[src/rtl/ld_backend_addr_gen.sv]
// Two-level (inner/outer) read address generator for the load back-end.
// Issues one address per unstalled cycle and pulses O_Term_AddrGen after the last one.
module ld_backend_addr_gen #(
  parameter int WIDTH_ADDR = 16,
  parameter int WIDTH_LEN  = 12
) (
  input  logic                  clock,
  input  logic                  reset,
  input  logic                  I_Start,
  input  logic                  I_Stall,
  input  logic                  I_Abort,
  input  logic [WIDTH_ADDR-1:0] I_Base,
  input  logic [WIDTH_ADDR-1:0] I_Stride,
  input  logic [WIDTH_LEN-1:0]  I_Length,
  input  logic [WIDTH_LEN-1:0]  I_Repeat,
  input  logic [WIDTH_ADDR-1:0] I_Skip,
  output logic                  O_Req,
  output logic [WIDTH_ADDR-1:0] O_Addr,
  output logic                  O_Busy,
  output logic                  O_Term_AddrGen
);

  typedef enum logic [1:0] {
    AGU_IDLE = 2'd0,
    AGU_RUN  = 2'd1,
    AGU_TERM = 2'd2
  } agu_state_e;

  localparam logic [WIDTH_ADDR-1:0] ADDR_ZERO = {WIDTH_ADDR{1'b0}};
  localparam logic [WIDTH_LEN-1:0]  LEN_ZERO  = {WIDTH_LEN{1'b0}};
  localparam logic [WIDTH_LEN-1:0]  LEN_ONE   = {{(WIDTH_LEN-1){1'b0}}, 1'b1};

  agu_state_e            state_q, state_d;
  logic [WIDTH_ADDR-1:0] addr_q, addr_d;
  logic [WIDTH_ADDR-1:0] row_base_q, row_base_d;
  logic [WIDTH_ADDR-1:0] stride_q, stride_d;
  logic [WIDTH_ADDR-1:0] skip_q, skip_d;
  logic [WIDTH_LEN-1:0]  in_cnt_q, in_cnt_d;
  logic [WIDTH_LEN-1:0]  out_cnt_q, out_cnt_d;
  logic [WIDTH_LEN-1:0]  len_m1_q, len_m1_d;
  logic [WIDTH_LEN-1:0]  rep_m1_q, rep_m1_d;
  logic                  req_s;
  logic                  term_s;

  // State and configuration registers.
  always_ff @(posedge clock) begin
    if (reset) begin
      state_q    <= AGU_IDLE;
      addr_q     <= ADDR_ZERO;
      row_base_q <= ADDR_ZERO;
      stride_q   <= ADDR_ZERO;
      skip_q     <= ADDR_ZERO;
      in_cnt_q   <= LEN_ZERO;
      out_cnt_q  <= LEN_ZERO;
      len_m1_q   <= LEN_ZERO;
      rep_m1_q   <= LEN_ZERO;
    end else begin
      state_q    <= state_d;
      addr_q     <= addr_d;
      row_base_q <= row_base_d;
      stride_q   <= stride_d;
      skip_q     <= skip_d;
      in_cnt_q   <= in_cnt_d;
      out_cnt_q  <= out_cnt_d;
      len_m1_q   <= len_m1_d;
      rep_m1_q   <= rep_m1_d;
    end
  end

  // Next-state, address stepping and request/term generation.
  always_comb begin
    state_d    = state_q;
    addr_d     = addr_q;
    row_base_d = row_base_q;
    stride_d   = stride_q;
    skip_d     = skip_q;
    in_cnt_d   = in_cnt_q;
    out_cnt_d  = out_cnt_q;
    len_m1_d   = len_m1_q;
    rep_m1_d   = rep_m1_q;
    req_s      = 1'b0;
    term_s     = 1'b0;

    case (state_q)
      AGU_IDLE: begin
        // Start beats a simultaneous abort because abort is only honoured when busy.
        if (I_Start) begin
          addr_d     = I_Base;
          row_base_d = I_Base;
          stride_d   = I_Stride;
          skip_d     = I_Skip;
          in_cnt_d   = LEN_ZERO;
          out_cnt_d  = LEN_ZERO;
          len_m1_d   = I_Length - LEN_ONE;
          rep_m1_d   = I_Repeat - LEN_ONE;
          if ((I_Length == LEN_ZERO) || (I_Repeat == LEN_ZERO)) begin
            state_d = AGU_TERM;
          end else begin
            state_d = AGU_RUN;
          end
        end else begin
          state_d = AGU_IDLE;
        end
      end

      AGU_RUN: begin
        if (I_Abort) begin
          state_d = AGU_IDLE;
        end else if (!I_Stall) begin
          req_s = 1'b1;
          if (in_cnt_q != len_m1_q) begin
            addr_d   = addr_q + stride_q;
            in_cnt_d = in_cnt_q + LEN_ONE;
          end else if (out_cnt_q != rep_m1_q) begin
            row_base_d = row_base_q + skip_q;
            addr_d     = row_base_q + skip_q;
            in_cnt_d   = LEN_ZERO;
            out_cnt_d  = out_cnt_q + LEN_ONE;
          end else begin
            state_d = AGU_TERM;
          end
        end else begin
          state_d = AGU_RUN;
        end
      end

      AGU_TERM: begin
        state_d = AGU_IDLE;
        if (I_Abort) begin
          term_s = 1'b0;
        end else begin
          term_s = 1'b1;
        end
      end

      default: begin
        state_d = AGU_IDLE;
      end
    endcase
  end

  assign O_Req          = req_s;
  assign O_Addr         = addr_q;
  assign O_Busy         = (state_q != AGU_IDLE);
  assign O_Term_AddrGen = term_s;

endmodule

[config.mk]
export PLATFORM = asap7
export DESIGN_NAME = ld_backend_addr_gen
export DESIGN_NICKNAME = d
export VERILOG_FILES = /design/src/rtl/ld_backend_addr_gen.sv
export SDC_FILE = /design/constraint.sdc
export NUM_CORES = 1
export LEC_CHECK = 0
export BUFFER_PORTS_ARGS = -buffer_cell BUFx4_ASAP7_75t_R
export CORE_ASPECT_RATIO = 1.4
export CORE_MARGIN = 2.5
export CORE_UTILIZATION = 64
export CORNER = TC
export CTS_BUF_LIST = BUFx16f_ASAP7_75t_R
export DETAILED_ROUTE_END_ITERATION = 10
export PLACE_DENSITY_LB_ADDON = 0.12
export SYNTH_ARGS = -nofsm -noshare
export SYNTH_HDL_FRONTEND = slang
export SYNTH_SLANG_ARGS = --single-unit
export TNS_END_PERCENT = 1
[constraint.sdc]
# times in ps, capacitances in fF
create_clock -name clock -period 1191 [get_ports clock]
set_input_delay 357.3 -clock clock [delete_from_list [all_inputs] [get_ports clock]]
set_output_delay 357.3 -clock clock [all_outputs]
set_load 2 [all_outputs]
## Yosys cells after proc, flatten, opt, wreduce, memory -nomap -nowiden

Cells that the tools add are included.

- Flip-flop bits (word level): 114
- Input port bits: 77
- Output and inout port bits: 19
- Word-level logic and storage cells: 70

- Add/subtract/negate cells: 6
- Equality and inequality tests: 12
- Muxes and demuxes: 33
- Reduce and logical (&&, ||, !) cells: 10

Operator list:

| operator | count |
|---|---|
| $mux W16 | 8 |
| $mux W12 | 9 |
| $pmux W16 S2 | 2 |
| $pmux W12 S2 | 2 |
| $add A16 B16 Y16 | 2 |
| $add A12 B1 Y12 const B | 2 |
| $logic_not A12 Y1 | 2 |
| $ne A12 B12 Y1 | 2 |
| $sub A12 B1 Y12 const B | 2 |
| $mux W2 | 6 |
| $ne A2 B2 Y1 const B | 5 |
| $ne A4 B4 Y1 const B | 2 |
| $reduce_and A6 Y1 | 1 |
| $mux W1 | 5 |
| $reduce_and A5 Y1 | 1 |
| $pmux W2 S2 | 1 |
| $reduce_and A2 Y1 | 2 |
| $reduce_bool A2 Y1 | 2 |
| $ne A3 B3 Y1 const B | 1 |
| $eq A2 B1 Y1 const B | 1 |
| $eq A2 B2 Y1 const B | 1 |
| $logic_not A2 Y1 | 1 |
| $logic_or A1 B1 Y1 | 1 |

## Depth between registers and ports, before layout

Gate-level depths: netlist (run 1).

- Depth after elaboration: 6
- Mapped depth: 10
- Mapped depth without buffers: 10

## Worst setup path after synthesis (run 1)

OpenSTA, ideal clock, no wires.

- Kind: input-to-output
- From: input port I_Abort
- To: output port O_Req
- Data arrival time: 409.4 ps
- Required time: 833.7 ps
- Slack: 424.3 ps
- Stages on the path: 2
- Buffers on the path: 0
- Cells stage by stage: OR3x1 INVx1

- Cells in the longest elaborated chain, start to end: 2

RTL lines:

| element | line | RTL |
|---|---|---|
| from (decl) | 11 | `input logic I_Abort,` |
| $mux W1 | 107 | `if (I_Abort) begin` |
| $mux W1 | 84 | `case (state_q)` |
| to (decl) | 17 | `output logic O_Req,` |

No other way between the ends.

## Worst setup path after layout (run 1)

Same ends and word-level chain as after synthesis.

==> flow_summary.toml, run 1 <==
[clock_tree]
postCtsHoldBufs = 0
cts_root_buf = "BUFx16f"
clk_pin_slew_ps = 11
post_cts_resized = 0
cts_made_buffers = 17
cts_tree = "done"
clockBufferDepth = 2
clkLatencyLatePin_ps = 63
postCtsSetupBuffers = 0
clock_sinks = 114
htreeDepth = 4

[timing]
rsz0062_at_grt = "false"
hold_viol_final = 0
fin_crit_sh_pct = 68.98
relSlewSlack_pct = 25.29
setup_viol = 0
slew_viol_final = 0
fin_crit_ps = 821.5
setup_tns_ps = 0
clock.fmax_ghz = 1.217
tightest_slew_ps = 239.1
skew_ps = 9.741

[yosys]
yosysSeqAreaShare_pct = 29.98
yosysTopAreaCellShare_pct = 29.98
async_flop_share_pct = 0
yosys_most_used_dff = "DFFHQNx1"
syn_inst = 842
syn-cell-area_um2 = 110.9
yosysTopAreaCell = "DFFHQNx1"
synthesis.nets = 921
avgSynthCellArea_um2 = 0.1317
ys_seq_elements = 114
synth_area_leaders = "DFFHQNx1 30%, XOR2x2 8.4%, OA211x2 7.3%"
ys_warn_count = 1
synthDistinctLibCells = 41

[floorplan]
dieArea_um2 = 331.8
ioPinCount = 96
initial_core_util_pct = 66.25
die_x_um = 16.13
design.core.area_um2 = 167.4
die_h_um = 20.58
rows = 56

[cells_and_area]
syn_to_final_growth_pct = 14.84
nFillCells = 806
utilization_pct = 76.09
multi_input_area_um2 = 71.37
layout.nets = 980
n_antenna_cell = 0
regArea_um2 = 33.24
drive_gt1_share_pct = 44.64

[setup_path]
cp.required_ps = 834
rr_worst_depth = 9
crit_start = "I_Abort"
r2r_setup_slack_ps = 648
rr_endpoint = "in_cnt_q[11]$_SDFFE_PP0P_"
worstPathArrival_ps = 464
path_class = "in -> out"
startpoint_type = "primary input"
critPathCaptureType = "output pin"
max_stage_delay_ps = 37
crit_slowest_cell = "OR3x1"
path_common_cell = "BUFx4"
cp_max_fo = 3
timing.rr.start = "state_q[0]$_SDFFE_PP0P_"
cp_cell_sequence = "BUFx4 -> OR3x1 -> INVx1 -> BUFx4"

[run_status]
status = "completed"

[drt]
drt-initial-drc-count = 201
wire_per_inst_um = 2.365
drc = 0
vias = 7890
antenna_left = 0
firstDrtPassIters = 4
wirelength_um = 2427
routed_via_density = 7.690

[power]
powerDensity_nw_per_um2 = 3249
finalPower_w = 0.0004137
leakage_nw = 111.8
max-vdd-ir-drop_v = 0.002228

[worst_hold_path]
worstHoldStart = "rep_m1_q[10]$_SDFFE_PP0P_"
min_to = "rep_m1_q[10]$_SDFFE_PP0P_"
hp-class = "reg -> reg"
hold_depth = 1

[job]
maxCapViolCount = 0

[global_route]
m3_usage_pct = 19.03
grt-busiest-layer = "M3"
grt_overflow_total = 0
grt_max_degree = 77
grt_pass1_vias = 7579
grt_util_m4_pct = 3.309
grt_pass1_wl_um = 3751
m2_usage_pct = 16.41
grt_usage_pct = 8.553

[placed_design]
io_buffers = 95
gp_congestion = 0.5682
post-dp-hpwl_um = 1837
[placed cells by master, fill, tap and decap left out, drive strengths merged, types with 2 or more instances in the layout]
cell	n
AND2	33
AND3	51
AND4	7
AO21	51
AO211	2
AO22	2
AO221	12
AO32	3
AOI21	16
AOI211	13
AOI22	2
AOI221	2
BUF	119
DFFHQN	114
FA	2
INV	56
MAJ	20
NAND2	84
NAND3	3
NOR2	20
NOR3	6
OA21	19
OA211	69
OA22	7
OA31	3
OAI21	23
OAI22	2
OR2	23
OR3	36
OR4	12
OR5	4
XNOR2	37
XOR2	58
[area by class of cell]
class	count	area share [%]
clock buffers	21	5.289
clock inverters	11	0.6297
inverters	45	1.557
multi-input cells	625	56.04
flip-flops and latches	114	26.10
well taps	112	2.564
repair buffers	98	7.819
[synth_stat cells (33+ instances only)]
| cell type | instances |
|---|---|
| AO21x1 | 51 |
| NAND2x1 | 83 |
| AND2x2 | 33 |
| OA211x2 | 69 |
| AND3x1 | 51 |
| XOR2x2 | 58 |
| XNOR2x2 | 37 |
| OR3x1 | 36 |
| BUFx2 | 56 |
| DFFHQNx1 | 114 |
| INVx1 | 45 |
[where the power goes]
part	switching [W]	total, W	leakage [nW]	internal (W)
registers	0.0000132	0.000138	25.6	0.000125
logic	0.0000410	0.0000920	74.6	0.0000510
clock network	0.0000602	0.000183	11.6	0.000123
total	0.000114	0.000414	112	0.000299
[how the worst max path moves through the flow]
stage | to | depth (start not counted) | slack (ps)
6_report | O_Req | 4 | 369
5_1_grt | O_Req | 4 | 367
4_1_cts | O_Req | 4 | 371
3_5_place_dp | O_Req | 4 | 372
3_3_place_gp | O_Req | 4 | 371
2_1_floorplan | O_Req | 2 | 424
[routing by layer]
layer  vias to the layer above  wire length [µm]  part of all wire, %
M1                        3082                 -                    -
M2                        4253               808                   33
M3                         487              1291                   53
M4                          66               249                   10
M5                           2                77                  3.2
M6                           0                 0                    0
M7                           -                 0                    0
[cell families after synthesis]
kind of cell	synth area share (%)
xor+xnor	13.74
compound gates	24.72
flops	29.98
fa+ha+maj	2.735
buf+inv	5.667
simple gates	23.17
[sequential cells by signal, indices dropped and copies added, names as in the netlist]
name	cells
state_q	2
in_cnt_q	12
len_m1_q	12
skip_q	16
row_base_q	16
O_Addr	16
rep_m1_q	12
out_cnt_q	12
stride_q	16
[critical path: cells and delay by family]
kind                   cells  cell delay [ps]
buffers and inverters      3               69
AND/OR/NAND/NOR            1               37
[through the flow]
stage | setup slack [ps] | hold slack [ps] | std cells | instance area [µm²]
after floorplan | 424.3 | 58.61 | 842 | 110.9
after global placement | 371.4 | 60.62 | 994 | 119.8
after detailed placement | 371.9 | 60.49 | 994 | 119.8
after CTS | 371.3 | 61.08 | 1026 | 127.4
after global routing | 366.7 | 62.73 | 1026 | 127.4
final | 369.5 | 60.57 | 1026 | 127.4
Power figures use the tool's default switching activity.
==> run 2: changes to the inputs <==
--- a/config.mk
+++ b/config.mk
@@ -8,7 +8,7 @@
 export BUFFER_PORTS_ARGS = -buffer_cell BUFx4_ASAP7_75t_R
 export CORE_ASPECT_RATIO = 1.4
 export CORE_MARGIN = 2.5
-export CORE_UTILIZATION = 64
+export CORE_UTILIZATION = 60
 export CORNER = TC
 export CTS_BUF_LIST = BUFx16f_ASAP7_75t_R
 export DETAILED_ROUTE_END_ITERATION = 10
==> constraint.sdc (replaced) <==
# times in ps, capacitances in fF
create_clock -name clock -period 760 [get_ports clock]
set_input_delay 228 -clock clock [delete_from_list [all_inputs] [get_ports clock]]
set_output_delay 228 -clock clock [all_outputs]
set_load 2 [all_outputs]
==> flow_summary.toml, run 2 (synthesis results as in run 1) <==
[drt]
routed_via_density = 7.665
antenna_left = 0
vias = 7895
wire_per_inst_um = 2.408
drc = 0
dr_wl_m3_um = 1331
firstDrtPassIters = 4
drt-initial-drc-count = 233
m2_length_um = 816
wirelength_um = 2480
dr_wl_m4_um = 267

[clock_tree]
clkLatencyLatePin_ps = 62
postCtsSetupBuffers = 0
clk_pin_slew_ps = 11
post_cts_resized = 0
clock_sinks = 114
clockBufferDepth = 2
htreeDepth = 4
postCtsHoldBufs = 0
cts_made_buffers = 17
cts_tree = "done"
cts_root_buf = "BUFx16f"

[cells_and_area]
utilization_pct = 71.27
n_antenna_cell = 0
drive_gt1_share_pct = 44.75
syn_to_final_growth_pct = 15.21
final_cell_mix = "114 x DFFHQNx1, 95 x BUFx4, 83 x NAND2x1"
layout.nets = 981
final_common_cell = "DFFHQNx1"
stdcell_count = 1030

[global_route]
grt_overflow_total = 0
grt_pass1_vias = 7544
grt_max_degree = 70
grt_pass1_wl_um = 3849
grt_usage_pct = 8.653

[setup_path]
path_class = "reg -> out"
cp.required_ps = 532
startpoint_type = "register"
cp_max_fo = 30
critPathCaptureType = "output pin"
worstPathArrival_ps = 357

[floorplan]
initial_core_util_pct = 61.86
design.core.area_um2 = 179.3
die_h_um = 21.09
dieArea_um2 = 347.7
ioPinCount = 96
rows = 58
die_x_um = 16.49

[power]
leakage_nw = 112.4
powerDensity_nw_per_um2 = 5144
max-vdd-ir-drop_v = 0.002341
finalPower_w = 0.0006573

[timing]
setup_ws_ps = 175.5
relSlewSlack_pct = 18.24
slew_viol_final = 0
setup_viol = 0
skew_ps = 8.046
fin_crit_ps = 584.5
rsz0062_at_grt = "false"
clock.fmax_ghz = 1.711
fin_crit_sh_pct = 76.91
tightest_slew_ps = 261.6
hold_viol_final = 0
setup_tns_ps = 0

[run_status]
status = "completed"

[placed_design]
dp_cells = 999
dp_slack_ps = 197.7
io_buffers = 95
post-dp-hpwl_um = 1900
gp_congestion = 0.5483

[worst_hold_path]
hp-class = "reg -> reg"

[job]
maxCapViolCount = 0
[run 2: cell types whose count changed in the layout (fill, tap and decap cells not counted)]
cell,delta
INVx3,-1
BUFx3,+1
INVx1,-1
BUFx16f,+1
[run 2: layer usage]
metal	track usage (%)	vias up	share of wire, %
M1	-	3083	-
M2	16.40	4338	33
M3	19.48	407	54
M4	3.893	65	11
M5	1.902	2	2.6
M6	0	0	0
M7	0	-	0
[run 2: through the flow]
stage	cell area, µm²	hold slack (ps)
finish	127.8	60.99
global route	127.8	63.51
CTS	127.8	61.38
detailed placement	120.0	60.54
global placement	120.0	60.84
floorplan	110.9	58.61
[run 2: cell type report]
class	instances	area, µm²
flip-flops and latches	114	33.24
multi-input cells	625	71.37
inverters	45	1.983
well taps	116	3.383
clock buffers	22	7.057
clock inverters	9	0.6853
fillers	936	51.51
repair buffers	99	10.05
[run 2: where the power goes]
| group | switching, W | internal, W |
|---|---|---|
| sequential | 0.0000207 | 0.000196 |
| clock | 0.0000952 | 0.000201 |
| combinational | 0.0000641 | 0.0000798 |
[run 2: worst paths after layout]
path | endpoint | startpoint | cells past startpoint | slack, ps
worst min register to register | rep_m1_q[4]$_SDFFE_PP0P_ | rep_m1_q[4]$_SDFFE_PP0P_ | 1 | 61
worst max-delay path | O_Req | state_q[0]$_SDFFE_PP0P_ | 5 | 175
worst min-delay path | rep_m1_q[4]$_SDFFE_PP0P_ | rep_m1_q[4]$_SDFFE_PP0P_ | 1 | 61
worst max register to register | in_cnt_q[11]$_SDFFE_PP0P_ | state_q[0]$_SDFFE_PP0P_ | 8 | 281
[run 2: worst max-delay path, cell delays in order (launching register included)]
cell and delay (ps):
DFFHQNx1 64, INVx1 32, NAND2x1 105, OR3x1 50, INVx1 15, BUFx4 30
==> run 3: changes to the inputs <==
==> constraint.sdc (replaced) <==
# times in ps, capacitances in fF
create_clock -name clock -period 540 [get_ports clock]
set_input_delay 162 -clock clock [delete_from_list [all_inputs] [get_ports clock]]
set_output_delay 162 -clock clock [all_outputs]
set_load 2 [all_outputs]
==> flow_summary.toml, run 3 (synthesis results as in run 1) <==
[timing]
setup_viol = 0
rsz0062_at_grt = "false"
hold_viol_final = 0
clock.fmax_ghz = 2.318
fin_crit_sh_pct = 79.88
setup_tns_ps = 0
slew_viol_final = 0
skew_ps = 7.438
relSlewSlack_pct = 47.65
fin_crit_ps = 431.4
tightest_slew_ps = 167.5
holdWs_ps = 61.53

[clock_tree]
clock_sinks = 114
cts_root_buf = "BUFx16f"
cts_tree = "done"
clkLatencyLatePin_ps = 61
postCtsSetupBuffers = 0
cts_made_buffers = 17
post_cts_resized = 0
clk_pin_slew_ps = 12
postCtsHoldBufs = 0
htreeDepth = 4
clockBufferDepth = 2

[setup_path]
cp_max_fo = 20
cp_cell_sequence = "XOR2x2 -> OR4x2 -> OR3x1 -> OAI21x1 -> NAND2x1 -> BUFx3 -> AO21x1 -> AO21x1 -> OA211x2"
cp.required_ps = 589
path_common_cell = "AO21x1"
crit_slowest_cell = "DFFHQNx1"
worstPathArrival_ps = 480
startpoint_type = "register"
critPathCaptureType = "register"
max_stage_delay_ps = 70
path_class = "reg -> reg"

[placed_design]
io_buffers = 95
post-dp-hpwl_um = 1937
gp_congestion = 0.5566
placement.cell_area_um2 = 120.4

[global_route]
grt_pass1_wl_um = 3909
grt_overflow_total = 0
grt_max_degree = 47
grt_pass1_vias = 7659
grt_usage_pct = 8.806

[floorplan]
die_x_um = 16.49
rows = 58
die_h_um = 21.09
dieArea_um2 = 347.7
initial_core_util_pct = 61.86
ioPinCount = 96
design.core.area_um2 = 179.3

[power]
max-vdd-ir-drop_v = 0.002916
leakage_nw = 112.9
clockPowerShare_pct = 45.0
finalPower_w = 0.0009238
power.sequential.fraction_pct = 33.0
intPower_w = 0.0006635
p_sw_w = 0.0002602
switching_share_pct = 28.16
p_comb_share_pct = 22.0
powerDensity_nw_per_um2 = 7197

[cells_and_area]
final_common_cell = "DFFHQNx1"
drive_gt1_share_pct = 44.99
final_cell_mix = "114 x DFFHQNx1, 95 x BUFx4, 83 x NAND2x1"
multi_input_area_um2 = 71.37
syn_to_final_growth_pct = 15.74
layout.nets = 984
n_antenna_cell = 0
nFillCells = 911
finalInstanceArea_um2 = 128.3
regArea_um2 = 33.24
utilization_pct = 71.59

[drt]
firstDrtPassIters = 4
dr_wl_m3_um = 1342
vias = 7967
routed_via_density = 7.705
antenna_left = 0
wirelength_um = 2512
wire_per_inst_um = 2.429
dr_wl_m4_um = 273
drc = 0
m2_length_um = 816
drt-initial-drc-count = 170

[job]
maxCapViolCount = 0

[worst_hold_path]
hp-class = "reg -> reg"

[run_status]
status = "completed"
[run 3: cell types whose count changed in the layout (fill, tap and decap cells not counted), sizes merged]
cell     change
BUF          +2
CKINVDC      +1
INV          +1
[run 3: worst paths after layout]
path / startpoint / endpoint / slack, ps / depth (start not counted)
max reg2reg: in_cnt_q[10]$_SDFFE_PP0P_ / row_base_q[12]$_SDFFE_PP0P_ / 109 / 9
max: in_cnt_q[10]$_SDFFE_PP0P_ / row_base_q[12]$_SDFFE_PP0P_ / 109 / 9
min reg2reg: rep_m1_q[10]$_SDFFE_PP0P_ / rep_m1_q[10]$_SDFFE_PP0P_ / 62 / 1
min: rep_m1_q[10]$_SDFFE_PP0P_ / rep_m1_q[10]$_SDFFE_PP0P_ / 62 / 1
[run 3: per-layer routing]
layer	vias to the layer above	global-route usage (%)	share of wire, %
M7	-	0	0
M6	0	0	0
M5	2	2.380	3.1
M4	61	3.594	11
M3	439	19.54	53
M2	4375	16.96	32
M1	3090	-	-
[run 3: through the flow]
stage | std cells | worst slack [ps]
after floorplan | 842 | 87.83
after global placement | 1002 | 56.51
after detailed placement | 1002 | 50.05
after CTS | 1034 | 110.1
after global routing | 1034 | 101.6
final | 1034 | 108.6
[run 3: area by class of cell]
type | instances | area share [%]
clock inverters | 11 | 0.9429
multi-input cells | 625 | 55.61
well taps | 116 | 2.635
inverters | 45 | 1.545
repair buffers | 102 | 8.122
clock buffers | 21 | 5.248
flip-flops and latches | 114 | 25.90
[run 3: worst max-delay path: cells and delay by family (launching register included)]
kind	cells	cell delay (ps)
DFF	1	70
AOI/OAI and AO/OA	4	116
buffers and inverters	1	50
and+or+nand+nor	3	139
xor gates and xnor gates	1	38
[run 3: power groups by stage]
stage	clock (W)	combinational, W	sequential, W
floorplan	0	0.000175	0.000298
global placement	0	0.000200	0.000310
detailed placement	0	0.000202	0.000311
CTS	0.000417	0.000203	0.000305
global route	0.000426	0.000211	0.000307
finish	0.000415	0.000203	0.000305
